<file path="config.mk">
export PLATFORM = asap7
export DESIGN_NAME = keypad_scanner
export DESIGN_NICKNAME = d
export VERILOG_FILES = /design/src/rtl/keypad_scanner.sv
export SDC_FILE = /design/constraint.sdc
export NUM_CORES = 1
export LEC_CHECK = 0
export BUFFER_PORTS_ARGS = -buffer_cell BUFx2_ASAP7_75t_R
export CORE_MARGIN = 1
export CORE_UTILIZATION = 45
export CORNER = WC
export CTS_CLUSTER_SIZE = 14
export DETAILED_ROUTE_END_ITERATION = 10
export PLACE_DENSITY_LB_ADDON = 0.12
export SYNTH_ARGS = -nofsm -noshare
export SYNTH_HDL_FRONTEND = slang
export SYNTH_SLANG_ARGS = --single-unit
</file>
<file path="constraint.sdc">
# times in ps, capacitances in fF
create_clock -name i_clk -period 690 [get_ports i_clk]
set_clock_uncertainty 15 [all_clocks]
set_input_delay 0 -clock i_clk [delete_from_list [all_inputs] [get_ports i_clk]]
set_output_delay 0 -clock i_clk [all_outputs]
set_load 5 [all_outputs]
</file>
<file path="src/rtl/keypad_scanner.sv">
// 4x4 hex keypad scanner with frame debounce, key events and a 16-bit digit shift register.
// Optional auto-repeat of a held key is enabled by defining KEYPAD_AUTOREPEAT_EN.
module keypad_scanner #(
    parameter int CLK_HZ          = 50_000_000,
    parameter int SCAN_HZ         = 1000,
    parameter int DEBOUNCE_FRAMES = 4,
    parameter int REPEAT_DELAY    = 250,
    parameter int REPEAT_PERIOD   = 50
) (
    input  logic        i_clk,
    input  logic        i_rst,
    input  logic [3:0]  i_Row,
    input  logic        i_Clear,
    output logic [3:0]  o_Col,
    output logic [3:0]  o_Key,
    output logic        o_KeyValid,
    output logic        o_KeyStrobe,
    output logic [15:0] o_Digit
);
    localparam int SCAN_DIV = CLK_HZ / SCAN_HZ;
    localparam int DIV_W    = (SCAN_DIV > 1) ? $clog2(SCAN_DIV) : 1;
    localparam int DB_W     = $clog2(DEBOUNCE_FRAMES + 1);
    localparam logic [4:0] NONE = 5'b0_0000;

    typedef enum logic {S_SCAN, S_EVAL} state_t;
    state_t r_state, w_state_nxt;

    logic [DIV_W-1:0] r_div;
    logic [1:0]       r_col;
    logic [1:0]       r_nkeys;
    logic [3:0]       r_kcode;
    logic [4:0]       r_prev, r_deb;
    logic [DB_W-1:0]  r_stable;
    logic [3:0]       r_key;
    logic             r_valid, r_strobe;
    logic [15:0]      r_digit;

    logic             w_tick, w_eval;
    logic [2:0]       w_nlow, w_sum;
    logic [1:0]       w_base, w_row, w_nkeys_nxt;
    logic [3:0]       w_kcode_nxt;
    logic [4:0]       w_res, w_deb_nxt;
    logic [DB_W-1:0]  w_stable_nxt;
    logic             w_change, w_press, w_repeat;

    function automatic logic [3:0] key_code(input logic [1:0] row, input logic [1:0] col);
        logic [3:0] code;
        code = 4'h0;
        case ({row, col})
            4'h0: code = 4'h1;  4'h1: code = 4'h2;  4'h2: code = 4'h3;  4'h3: code = 4'hA;
            4'h4: code = 4'h4;  4'h5: code = 4'h5;  4'h6: code = 4'h6;  4'h7: code = 4'hB;
            4'h8: code = 4'h7;  4'h9: code = 4'h8;  4'hA: code = 4'h9;  4'hB: code = 4'hC;
            4'hC: code = 4'h0;  4'hD: code = 4'hF;  4'hE: code = 4'hE;  default: code = 4'hD;
        endcase
        return code;
    endfunction

    assign w_tick = (r_div == DIV_W'(SCAN_DIV - 1));
    assign o_Col  = ~(4'b0001 << r_col);

    // Column 0 starts a fresh frame; key count saturates at 2 (= ambiguous)
    assign w_nlow = 3'(!i_Row[0]) + 3'(!i_Row[1]) + 3'(!i_Row[2]) + 3'(!i_Row[3]);
    assign w_base = (r_col == 2'd0) ? 2'd0 : r_nkeys;
    assign w_sum  = {1'b0, w_base} + w_nlow;
    assign w_nkeys_nxt = (w_sum >= 3'd2) ? 2'd2 : w_sum[1:0];

    always_comb begin
        w_row = 2'd0;
        for (int r = 3; r >= 0; r--) begin
            if (!i_Row[r]) w_row = 2'(r);
        end
    end

    assign w_kcode_nxt = (w_nlow == 3'd1 && w_base == 2'd0) ? key_code(w_row, r_col) : r_kcode;

    always_ff @(posedge i_clk) begin
        if (i_rst) begin
            r_div   <= '0;
            r_col   <= 2'd0;
            r_nkeys <= 2'd0;
            r_kcode <= 4'h0;
        end else if (w_tick) begin
            r_div   <= '0;
            r_col   <= r_col + 2'd1;
            r_nkeys <= w_nkeys_nxt;
            r_kcode <= w_kcode_nxt;
        end else begin
            r_div   <= r_div + 1'b1;
        end
    end

    always_ff @(posedge i_clk) begin
        if (i_rst) r_state <= S_SCAN;
        else       r_state <= w_state_nxt;
    end

    always_comb begin
        w_state_nxt = r_state;
        w_eval      = 1'b0;
        unique case (r_state)
            S_SCAN: if (w_tick && r_col == 2'd3) w_state_nxt = S_EVAL;
            S_EVAL: begin
                w_eval      = 1'b1;
                w_state_nxt = S_SCAN;
            end
        endcase
    end

    assign w_res = (r_nkeys == 2'd1) ? {1'b1, r_kcode} : NONE;

    always_comb begin
        w_stable_nxt = DB_W'(1);
        if (w_res == r_prev) begin
            if (r_stable == DB_W'(DEBOUNCE_FRAMES)) w_stable_nxt = r_stable;
            else                                    w_stable_nxt = r_stable + 1'b1;
        end
        w_deb_nxt = (w_stable_nxt == DB_W'(DEBOUNCE_FRAMES)) ? w_res : r_deb;
        w_change  = (w_deb_nxt != r_deb);
        w_press   = w_change && w_deb_nxt[4];
    end

`ifdef KEYPAD_AUTOREPEAT_EN
    localparam int RP_MAX = (REPEAT_DELAY > REPEAT_PERIOD) ? REPEAT_DELAY : REPEAT_PERIOD;
    localparam int RP_W   = $clog2(RP_MAX + 1);
    logic [RP_W-1:0] r_rep, w_rep_inc;
    logic            r_first;

    assign w_rep_inc = r_rep + 1'b1;
    assign w_repeat  = w_eval && !w_change && r_deb[4] &&
                       (r_first ? (w_rep_inc == RP_W'(REPEAT_DELAY))
                                : (w_rep_inc == RP_W'(REPEAT_PERIOD)));

    always_ff @(posedge i_clk) begin
        if (i_rst) begin
            r_rep   <= '0;
            r_first <= 1'b0;
        end else if (w_eval) begin
            if (w_change) begin
                r_rep   <= '0;
                r_first <= 1'b1;
            end else if (w_repeat) begin
                r_rep   <= '0;
                r_first <= 1'b0;
            end else if (r_deb[4]) begin
                r_rep   <= w_rep_inc;
            end
        end
    end
`else
    logic w_unused_rep;
    assign w_unused_rep = (REPEAT_DELAY > REPEAT_PERIOD);
    assign w_repeat     = 1'b0;
`endif

    always_ff @(posedge i_clk) begin
        if (i_rst) begin
            r_prev   <= NONE;
            r_stable <= '0;
            r_deb    <= NONE;
            r_key    <= 4'h0;
            r_valid  <= 1'b0;
            r_strobe <= 1'b0;
        end else begin
            r_strobe <= 1'b0;
            if (w_eval) begin
                r_prev   <= w_res;
                r_stable <= w_stable_nxt;
                r_deb    <= w_deb_nxt;
                if (w_change) r_valid <= w_deb_nxt[4];
                if (w_press)  r_key   <= w_deb_nxt[3:0];
                r_strobe <= w_press | w_repeat;
            end
        end
    end

    // Shift happens during the strobe cycle so a coincident clear sees the new key
    always_ff @(posedge i_clk) begin
        if (i_rst)            r_digit <= 16'h0000;
        else if (i_Clear)     r_digit <= r_strobe ? {12'h000, r_key} : 16'h0000;
        else if (r_strobe)    r_digit <= {r_digit[11:0], r_key};
    end

    assign o_Key       = r_key;
    assign o_KeyValid  = r_valid;
    assign o_KeyStrobe = r_strobe;
    assign o_Digit     = r_digit;
endmodule

</file>
=== Word level (Yosys, flattened, before mapping) ===
Memories as Yosys holds them, arrays and structs flattened. A register that Yosys moved wholly into a read port is not among the register bits.
Cells that the tools add are included.

* Register bits after elaboration: 56
* Input port bits: 7
* Bits in latches: 0
* Logic and storage cells: 63
* Memories kept: 1
* Bits in writable memories: 0
* ROM bits: 64

{| class="wikitable"
|+ Memory list
! name !! depth !! width !! read ports !! clocked after Yosys merged registers in !! write ports !! line !! RTL
|-
| (name not given) || 16 || 4 || 1 || 1 || 0 || 49 || <nowiki>case ({row, col})</nowiki>
|}

* Bitwise operators: 3
* Shift operators: 1
* Divide/modulo/power cells: 0
* Reduce and logical (&&, ||, !) cells: 15
* Magnitude comparators: 1
* Eq/ne operators: 8
* Add/subtract/negate cells: 7
* Multipliers: 0
* Multiplexer cells: 16

{| class="wikitable"
|+ Operators with widths
! kind !! count
|-
| two-way mux 16 bit || 2
|-
| adder 16 x 1 -> 16 bit (second input constant) || 1
|-
| equality test 16 bit (second input constant) || 1
|-
| two-way mux 2 bit || 6
|-
| two-way mux 5 bit || 2
|-
| equality test 3 bit (second input constant) || 2
|-
| two-way mux 3 bit || 2
|-
| AND reduction 2 bit || 3
|-
| equality test 5 bit || 1
|-
| != test 5 bit || 1
|-
| zero test 1 bit || 4
|-
| zero test 2 bit || 2
|-
| two-way mux 4 bit || 1
|-
| NOT 4 bit || 1
|-
| OR reduction 2 bit || 2
|-
| << shifter 1 x 2 -> 4 bit (first input constant) || 1
|-
| adder 2 x 1 -> 3 bit || 1
|-
| adder 2 x 3 -> 3 bit || 1
|-
| adder 3 x 1 -> 3 bit || 1
|-
| adder 3 x 1 -> 3 bit (second input constant) || 1
|-
| equality test 3 x 1 -> 1 bit (second input constant) || 1
|-
| >= comparator 3 x 2 -> 1 bit (second input constant) || 1
|-
| logical AND 1 bit || 3
|-
| adder 1 x 1 -> 2 bit || 1
|-
| 7 further kinds || 9
|}

=== Depth between registers and ports, before layout ===
Gate-level depths: netlist of run 1.

* Depth after elaboration: 9
* Mapped depth: 10
* Depth with buffers taken out: 8

=== Worst setup path before layout of run 1 ===
No wires, ideal clock.

* Path kind: reg2reg
* Start point: register r_div[0]
* End point: register r_div[15]
* Arrival: 519.3 ps
* Stages on the path, launching flop included: 8
* Required time: 646.9 ps
* Clock period less this slack: 562.4 ps
* Setup slack: 127.6 ps
* Cell sequence: DFFHQNx1 OR4x1 OR5x1 OR5x1 OR2x2 OR3x1 XNOR2x1 AND2x2

* Cells in the longest elaborated chain, start to end: 2
* Elaborated cells between the ends (all ways): 3

{| class="wikitable"
|+ RTL lines
! item !! line !! RTL
|-
| start, declared || 28 || <nowiki>logic [DIV_W-1:0] r_div;</nowiki>
|-
| start signal, assigned || 88 || <nowiki>r_div <= r_div + 1'b1;</nowiki>
|-
| branches (longest 2 deep; another with adder 16 x 1 -> 16 bit) || -- ||
|}

Parallel ways; which one is timed is not known.
A chain may end at the register's enable or synchronous reset.

=== Worst setup path in the final report of run 1 ===
Ends and elaborated chain as after synthesis.

==> results of run 1 <==
cell type report:
class / count / share of cell area, %
clock inverters: 5 / 0.850
clock buffers: 11 / 1.88
inverters: 54 / 4.75
flip-flops and latches: 60 / 35.2
well taps: 74 / 4.34
repair buffers: 48 / 7.03
multi-input cells: 226 / 46.0
metrics by stage:
stage | area (um2) | instances
global placement | 47.5 | 450
global route | 49.7 | 478
detailed placement | 47.5 | 450
floorplan | 45.7 | 380
CTS | 49.7 | 478
finish | 49.7 | 478
per-layer routing:
metal | share of wire [%] | vias up
M2 | 47 | 1676
M7 | 0 | -
M6 | 0 | 0
M1 | - | 1283
M5 | 2.8 | 0
M3 | 45 | 103
M4 | 5.9 | 26
report_power, final:
part	switching [mW]	internal, mW	total, mW
sequential	0.000409	0.0808	0.0813
combinational	0.00372	0.00321	0.00746
clock	0.0310	0.0191	0.0501
sequential cells by signal, indices dropped and copies added (netlist names):
| register | cells |
|---|---|
| r_col | 2 |
| o_KeyValid | 1 |
| o_Key | 4 |
| r_nkeys | 2 |
| r_kcode | 4 |
| r_stable | 3 |
| r_div | 16 |
| o_KeyStrobe | 1 |
| r_deb | 5 |
| r_state | 1 |
| o_Digit | 16 |
| r_prev | 5 |
logic make-up after synthesis:
family                   synth area share, %
AO/OA/AOI/OAI                           20.8
XOR/XNOR                                4.25
adder cells (fa/ha/maj)                0.447
buffers and inverters                   11.6
flip-flops                              38.3
AND/OR/NAND/NOR                         24.7
critical path: cells and delay by family, from the launching register on:
kind             cells  cell delay, ps
AND/OR/NAND/NOR      6             423
XOR/XNOR             1              20
flip-flops           1             112
path summary, 6_finish.rpt:
kind / start / end / slack (ps) / cells past startpoint
hold reg to reg: o_Key[3] / o_Digit[3] / 77 / 2
setup reg to reg: r_div[0] / r_div[15] / 97 / 7
hold / removal: i_rst / o_Digit[0] / 12 / 6
setup / recovery: r_div[0] / r_div[15] / 97 / 7
cells in the final DEF, fill, tap and decap left out, types with 2 or more instances in the layout:
cell type   n
OR2x2       5
AO21x1     25
BUFx2      58
AND3x1     23
AO221x1     2
OA21x2     15
INVx5       2
XNOR2x2     3
AND2x2     19
INVx3       3
DFFHQNx1   60
OR5x1       3
NOR2x1     18
OR4x1       5
OAI21x1     7
OA211x2    28
AND5x1      2
OR3x1      12
INVx1      54
XOR2x2      8
AND4x1      7
NAND2x1    31
AOI21x1     6
==> flow_metrics.env, run 1 <==
export IMPL_place_congestion=0.553
export IMPL_ios=33
export IMPL_postCtsResizedCells=0
export IMPL_p_total_mw=0.139
export IMPL_drv_slew=0
export IMPL_synth_common_cells="DFFHQNx1 (60), INVx1 (54), BUFx2 (40)"
export IMPL_start_util_pct=45.5
export IMPL_wire_per_inst_um=1.55
export IMPL_firstDrtPassIters=4
export IMPL_ys_seq_area_share_pct=38.3
export IMPL_htreeDepth=3
export IMPL_clkTransAtPathRegs_ps=52
export IMPL_cts_buffers=9
export IMPL_yosys_warnings=1
export IMPL_synthDistinctLibCells=28
export IMPL_m4WireLength_um=44
export IMPL_synthesis_nets=388
export IMPL_powerDensity_nw_per_um2=2790
export IMPL_setup_ws_ps=97.3
export IMPL_crit_path_start_kind="flop"
export IMPL_cp_slowest_cell="DFFHQNx1"
export IMPL_peakVddDrop_v=0.000852
export IMPL_chipHeight_um=12.1
export IMPL_status="complete, no violations"
export IMPL_p_leak_nw=694
export IMPL_cp_cell_sequence="OR4x1 -> OR5x1 -> OR5x1 -> OR2x2 -> OR3x1 -> XNOR2x1 -> AND2x2"
export IMPL_synthArstFlopShare_pct=0
export IMPL_synth_seq_cells=60
export IMPL_dp_hpwl_um=517
export IMPL_post_route_util_pct=49.6
export IMPL_crit_top_cell="OR5x1"
export IMPL_timing_fmax_mhz=1690
export IMPL_rows=37
export IMPL_final_net_count=407
export IMPL_synth_area_per_cell_um2=0.120
export IMPL_use_m3_pct=11.1
export IMPL_layout_min_cycle_time_ps=593
export IMPL_finalSetupViolations=0
export IMPL_critPathMaxFanout=6
export IMPL_multiInputGateArea_um2=22.9
export IMPL_fin_crit_sh_pct=85.9
export IMPL_ctsHoldBuffers=12
export IMPL_grt_util_m2_pct=15.8
export IMPL_regArea_um2=17.5
export IMPL_fin_setup_tns_ps=0
export IMPL_grt_usage_pct=6.37
export IMPL_grt_pass1_wl_mm=1.24
export IMPL_crit_arrival_ps=651
export IMPL_hp_class="input port to flop"
export IMPL_worst_hold_slack_ps=11.6
export IMPL_drive_gt1_share_pct=35.4
export IMPL_endpoint_kind="flop"
export IMPL_cp_data_required_time_ps=748
export IMPL_core_um2=100
export IMPL_dieWidth_um=12.1
export IMPL_root_buffer="BUFx2"
export IMPL_vias_per_cell=6.46
export IMPL_synthMostInstantiatedCell="DFFHQNx1"
export IMPL_grt_setup_unrepaired="false"
export IMPL_cts_tree="built"
export IMPL_syn_inst=380
export IMPL_antennaDiodeCount=0
export IMPL_dp_slack_ps=106
export IMPL_nFillCells=526
export IMPL_ys_dominant_reg_cell="DFFHQNx1"
export IMPL_grt_ovfl_total=0
export IMPL_drt_iter0_markers=83
export IMPL_synth_top_area_share_pct=38.3
export IMPL_m2_length_um=346
export IMPL_tightest_slew_ps=223
export IMPL_drtAntennaViolNets=0
export IMPL_grt_pass1_vias=2827
export IMPL_synth_top_area_cell="DFFHQNx1"
export IMPL_cts_setup_buffers=0
export IMPL_slew_limit_headroom_pct=30.4
export IMPL_drc_errors=0
export IMPL_clock_latency_ps=95
export IMPL_numPortBuffers=32
export IMPL_grt_use_m4_pct=1.85
export IMPL_syn_area_um2=45.7
export IMPL_clock_path_buffers=2
export IMPL_grt_max_degree=25
export IMPL_hold_viol=0
export IMPL_wl_m3_um=331
export IMPL_dieArea_um2=146
export IMPL_routed_wl_um=743
export IMPL_path_class="flop to flop"
export IMPL_via_count=3088
export IMPL_synth_area_top_cells="DFFHQNx1 (38%), OA211x2 (7.2%), BUFx2 (6.4%)"
export IMPL_max_stage_delay_ps=112
export IMPL_maxCapViolations=0
export IMPL_clock_sinks=60
export IMPL_syn2layout_area_growth_pct=8.97
export IMPL_grt_busiest_layer="M2"
(Power assumes the default switching activity.)
==> run 2, diff against run 1 <==
--- a/config.mk
+++ b/config.mk
@@ -5,6 +5,7 @@
 export SDC_FILE = /design/constraint.sdc
 export NUM_CORES = 1
 export LEC_CHECK = 0
+export ABC_AREA = 1
 export BUFFER_PORTS_ARGS = -buffer_cell BUFx2_ASAP7_75t_R
 export CORE_MARGIN = 1
 export CORE_UTILIZATION = 45
==> flow_metrics.env, run 2 <==
export IMPL_via_count=3033
export IMPL_numPortBuffers=32
export IMPL_r2r_cells=14
export IMPL_hold_viol=0
export IMPL_layout_min_cycle_time_ps=652
export IMPL_synthArstFlopShare_pct=0
export IMPL_dieWidth_um=12.2
export IMPL_hp_class="input port to flop"
export IMPL_synth_common_cells="INVx1 (82), DFFHQNx1 (60), NOR2x1 (31)"
export IMPL_routed_wl_um=746
export IMPL_final_net_count=432
export IMPL_p_leak_nw=674
export IMPL_core_um2=101
export IMPL_drtAntennaViolNets=0
export IMPL_grt_usage_pct=6.49
export IMPL_slew_limit_headroom_pct=44.1
export IMPL_place_congestion=0.494
export IMPL_syn_area_um2=46.5
export IMPL_r2r_start="r_nkeys[1]"
export IMPL_htreeDepth=3
export IMPL_timing_fmax_mhz=1530
export IMPL_dp_hpwl_um=552
export IMPL_ys_seq_area_share_pct=37.6
export IMPL_cts_buffers=9
export IMPL_min_from="i_Row[0]"
export IMPL_cp_data_required_time_ps=752
export IMPL_wire_per_inst_um=1.48
export IMPL_start_util_pct=46.1
export IMPL_synth_seq_cells=60
export IMPL_synth_area_per_cell_um2=0.120
export IMPL_hold_depth=5
export IMPL_p_comb_share_pct=5.2
export IMPL_antennaDiodeCount=0
export IMPL_status="complete, no violations"
export IMPL_drt_iter0_markers=68
export IMPL_p_sw_mw=0.0383
export IMPL_finalSetupViolations=0
export IMPL_synthMostInstantiatedCell="INVx1"
export IMPL_endpoint_kind="flop"
export IMPL_synthesis_nets=397
export IMPL_ff2ff_setup_slack_ps=38
export IMPL_layout_commonest_cell="INVx1"
export IMPL_drc_errors=0
export IMPL_crit_path_start_kind="flop"
export IMPL_fin_crit_sh_pct=94.5
export IMPL_grt_pass1_wl_mm=1.26
export IMPL_firstDrtPassIters=3
export IMPL_yosys_warnings=1
export IMPL_rows=37
export IMPL_synth_top_area_share_pct=37.6
export IMPL_worst_hold_slack_ps=12.6
export IMPL_maxCapViolations=0
export IMPL_ios=33
export IMPL_peakVddDrop_v=0.00135
export IMPL_path_class="flop to flop"
export IMPL_tightest_slew_ps=179
export IMPL_syn2layout_area_growth_pct=11.5
export IMPL_powerDensity_nw_per_um2=2860
export IMPL_nFillCells=546
export IMPL_grt_max_degree=20
export IMPL_pwr_share_seq_pct=54.6
export IMPL_drv_slew=0
export IMPL_sw_frac_of_total_pct=25.8
export IMPL_drive_gt1_share_pct=29.4
export IMPL_vias_per_cell=6.03
export IMPL_root_buffer="BUFx2"
export IMPL_synth_area_top_cells="DFFHQNx1 (38%), INVx1 (7.7%), NOR2x1 (5.8%)"
export IMPL_p_int_mw=0.109
export IMPL_dieArea_um2=148
export IMPL_grt_setup_unrepaired="false"
export IMPL_fin_setup_tns_ps=0
export IMPL_min_to="r_kcode[2]"
export IMPL_r2r_end="o_Key[2]"
export IMPL_grt_pass1_vias=2900
export IMPL_chipHeight_um=12.2
export IMPL_synthDistinctLibCells=30
export IMPL_grt_ovfl_total=0
export IMPL_syn_inst=389
export IMPL_clock_sinks=60
export IMPL_synth_top_area_cell="DFFHQNx1"
export IMPL_cts_tree="built"
export IMPL_layout_common_cells="INVx1 (82), DFFHQNx1 (60), BUFx2 (56)"
export IMPL_clock_latency_ps=98
export IMPL_p_total_mw=0.148
export IMPL_ys_dominant_reg_cell="DFFHQNx1"
export IMPL_clock_path_buffers=2
export IMPL_crit_arrival_ps=714
export IMPL_clkTransAtPathRegs_ps=52
export IMPL_critPathMaxFanout=17
export IMPL_power_frac_clock_pct=40.2
[run 2: per-stage QoR]
| stage | cells | util, % | setup slack (ps) | instance area (um2) |
|---|---|---|---|---|
| after floorplan | 389 | - | 77.8 | 46.5 |
| after global placement | 473 | 48.8 | 61.0 | 49.2 |
| after detailed placement | 473 | 48.8 | 51.5 | 49.2 |
| after CTS | 500 | 51.2 | 15.7 | 51.6 |
| after global routing | 503 | 51.4 | 4.37 | 51.8 |
| final | 503 | 51.4 | 38.2 | 51.8 |
[run 2: layer usage]
layer | vias up | track usage (%) | wire, um
M2 | 1622 | 15.3 | 338
M1 | 1308 | - | -
M4 | 21 | 2.02 | 41
M7 | - | 0 | 0
M3 | 82 | 12.0 | 345
M5 | 0 | 2.70 | 21
M6 | 0 | 0 | 0
[run 2: layout make-up]
class,instances,area [um2],area share (%)
multi-input cells,223,23.5,45.2
flip-flops and latches,60,17.5,33.7
inverters,83,3.67,7.09
repair buffers,47,3.43,6.61
well taps,74,2.16,4.16
clock buffers,10,1.09,2.11
clock inverters,6,0.539,1.04
[run 2: timing repair]
action	CTS	global route
gates resized for setup	0	0
endpoints found under the hold margin	25	3
setup buffers	0	2
hold buffers	11	1
setup endpoints to repair	0	1
[run 2: critical path: stages (launching register included)]
cell	delay [ps]
DFFHQNx1	113
NAND2x2	64
NOR2x2	39
XOR2x2	60
NOR2x2	22
NAND3x2	26
NOR2x2	55
AOI21x1	38
AOI21x1	22
NOR2x1	27
INVx1	20
OAI21x1	49
OAI21x1	28
AOI21x1	19
BUFx2	31
[run 2: worst max-delay path by stage]
stage               start       end  slack (ps)
5_1_grt        r_nkeys[1]  o_Key[2]           4
3_3_place_gp   r_nkeys[0]  o_Key[2]          61
4_1_cts        r_nkeys[0]  o_Key[2]          16
3_5_place_dp   r_nkeys[0]  o_Key[0]          52
2_1_floorplan  r_nkeys[0]  o_Key[3]          78
6_report       r_nkeys[1]  o_Key[2]          38
[run 2: cell families after synthesis]
family | synth area share (%)
simple gates | 25.0
xor+xnor | 2.41
compound gates | 22.6
buf+inv | 11.9
flops | 37.6
fa+ha+maj | 0.439
[run 2: power groups by stage]
stage | Clock [mW] | Sequential [mW] | Combinational [mW]
after global routing | 0.0637 | 0.0811 | 0.00819
final | 0.0597 | 0.0811 | 0.00771
after CTS | 0.0606 | 0.0811 | 0.00769
after global placement | 0 | 0.0846 | 0.00687
after floorplan | 0 | 0.0846 | 0.00574
after detailed placement | 0 | 0.0846 | 0.00689
==> run 3, diff against run 2 <==
--- a/config.mk
+++ b/config.mk
@@ -12,6 +12,7 @@
 export CORNER = WC
 export CTS_CLUSTER_SIZE = 14
 export DETAILED_ROUTE_END_ITERATION = 10
+export MAX_ROUTING_LAYER = M5
 export PLACE_DENSITY_LB_ADDON = 0.12
 export SYNTH_ARGS = -nofsm -noshare
 export SYNTH_HDL_FRONTEND = slang
==> flow_metrics.env, run 3 (same netlist as run 2, synthesis figures left out) <==
export IMPL_wire_per_inst_um=1.47
export IMPL_p_sw_mw=0.0334
export IMPL_cp_data_required_time_ps=745
export IMPL_via_count=3025
export IMPL_timing_fmax_mhz=1540
export IMPL_vias_per_cell=6.05
export IMPL_finalSetupViolations=0
export IMPL_dieWidth_um=12.2
export IMPL_grt_setup_unrepaired="false"
export IMPL_crit_arrival_ps=703
export IMPL_htreeDepth=3
export IMPL_place_congestion=0.543
export IMPL_fin_crit_sh_pct=94.0
export IMPL_crit_path_start_kind="flop"
export IMPL_power_frac_clock_pct=45.1
export IMPL_cts_buffers=9
export IMPL_antennaDiodeCount=0
export IMPL_dieArea_um2=148
export IMPL_endpoint_kind="flop"
export IMPL_maxCapViolations=0
export IMPL_status="complete, no violations"
export IMPL_drtAntennaViolNets=0
export IMPL_grt_max_degree=20
export IMPL_cts_tree="built"
export IMPL_nFillCells=567
export IMPL_clkTransAtPathRegs_ps=46
export IMPL_grt_pass1_vias=2822
export IMPL_layout_common_cells="INVx1 (82), DFFHQNx1 (60), BUFx2 (54)"
export IMPL_start_util_pct=46.1
export IMPL_routed_wl_um=736
export IMPL_drt_iter0_markers=78
export IMPL_grt_ovfl_total=0
export IMPL_drc_errors=0
export IMPL_fin_setup_tns_ps=0
export IMPL_layout_min_cycle_time_ps=648
export IMPL_root_buffer="BUFx2"
export IMPL_firstDrtPassIters=2
export IMPL_syn2layout_area_growth_pct=12.0
export IMPL_grt_pass1_wl_mm=1.23
export IMPL_drv_slew=0
export IMPL_sw_frac_of_total_pct=20.6
export IMPL_critPathMaxFanout=17
export IMPL_numPortBuffers=32
export IMPL_p_leak_nw=679
export IMPL_p_int_mw=0.128
export IMPL_final_cells=500
export IMPL_hp_class="input port to flop"
export IMPL_core_um2=101
export IMPL_clock_latency_ps=95
export IMPL_drive_gt1_share_pct=28.9
export IMPL_tightest_slew_ps=180
export IMPL_dp_cells=473
export IMPL_dp_hpwl_um=554
export IMPL_layout_commonest_cell="INVx1"
export IMPL_multiInputGateArea_um2=23.5
export IMPL_ios=33
export IMPL_regArea_um2=17.5
export IMPL_peakVddDrop_v=0.00186
export IMPL_final_net_count=429
export IMPL_powerDensity_nw_per_um2=3100
export IMPL_hold_viol=0
export IMPL_path_class="flop to flop"
export IMPL_grt_usage_pct=8.26
export IMPL_chipHeight_um=12.2
export IMPL_clock_path_buffers=2
export IMPL_p_comb_share_pct=4.8
export IMPL_rows=37
export IMPL_worst_hold_slack_ps=11.7
export IMPL_clock_sinks=60
export IMPL_cts_setup_buffers=0
export IMPL_pwr_share_seq_pct=50.2
export IMPL_slew_limit_headroom_pct=43.8
run 3: cell count changes in the layout (fill, tap and decap cells not counted):
cell / delta
BUFx10: +4
INVx3: -3
BUFx2: -2
INVx5: -2
BUFx4f: +1
INVx6: -1
run 3: final timing paths:
kind | cells after the start | slack, ps | from | endpoint
min | 6 | 12 | i_Row[3] | r_kcode[3]
min reg2reg | 1 | 76 | r_deb[4] | r_deb[4]
max | 14 | 42 | r_nkeys[0] | o_Key[2]
max reg2reg | 14 | 42 | r_nkeys[0] | o_Key[2]
run 3: worst max-delay path: stages, from the launching register on:
cell and delay [ps]:
DFFHQNx1 121, INVx4 28, NAND2x2 48, NOR2x2 40, XOR2x2 61, NOR2x2 22
NAND3x2 27, NOR2x2 56, AOI21x1 38, NOR2x1 33, INVx1 22, NAND2x1 18
OAI21x1 47, OAI21x1 28, AOI21x1 19
run 3: layout make-up:
cell class | instances | share of cell area [%]
timing repair buffer | 44 | 6.16
inverter | 83 | 7.05
multi-input combinational | 223 | 45.0
sequential | 60 | 33.6
tap | 74 | 4.14
clock buffer | 16 | 4.03
run 3: per-stage QoR:
step | setup WS, ps | cell area (um2) | total power, mW | utilization, %
after global placement | 61.0 | 49.2 | 0.0915 | 48.8
after global routing | 9.22 | 52.1 | 0.166 | 51.6
after floorplan | 77.8 | 46.5 | 0.0904 | -
final | 41.5 | 52.1 | 0.162 | 51.6
after detailed placement | 50.4 | 49.2 | 0.0915 | 48.8
after CTS | 40.3 | 52.1 | 0.163 | 51.6
run 3: power groups by stage:
stage          clock, mW  sequential (mW)  combinational (mW)
4_1_cts           0.0737           0.0811             0.00776
3_3_place_gp           0           0.0846             0.00686
5_1_grt           0.0764           0.0811             0.00816
6_report          0.0728           0.0811             0.00768
3_5_place_dp           0           0.0846             0.00692
2_1_floorplan          0           0.0846             0.00574
run 3: per-layer routing:
| layer | share of wire [%] | up-vias | wire [um] | global-route usage [%] |
|---|---|---|---|---|
| M3 | 45 | 96 | 333 | 11.4 |
| M4 | 5.6 | 20 | 41 | 1.83 |
| M1 | - | 1302 | - | - |
| M5 | 2.9 | 0 | 21 | 2.67 |
| M2 | 46 | 1607 | 340 | 15.3 |
| M7 | 0 | - | 0 | - |
| M6 | 0 | 0 | 0 | - |
run 3: what timing repair did:
action,4_1_cts,5_1_grt
resized for setup,0,0
hold buffers,11,0
endpoints found under the setup margin,0,0
endpoints found under the hold margin,25,0
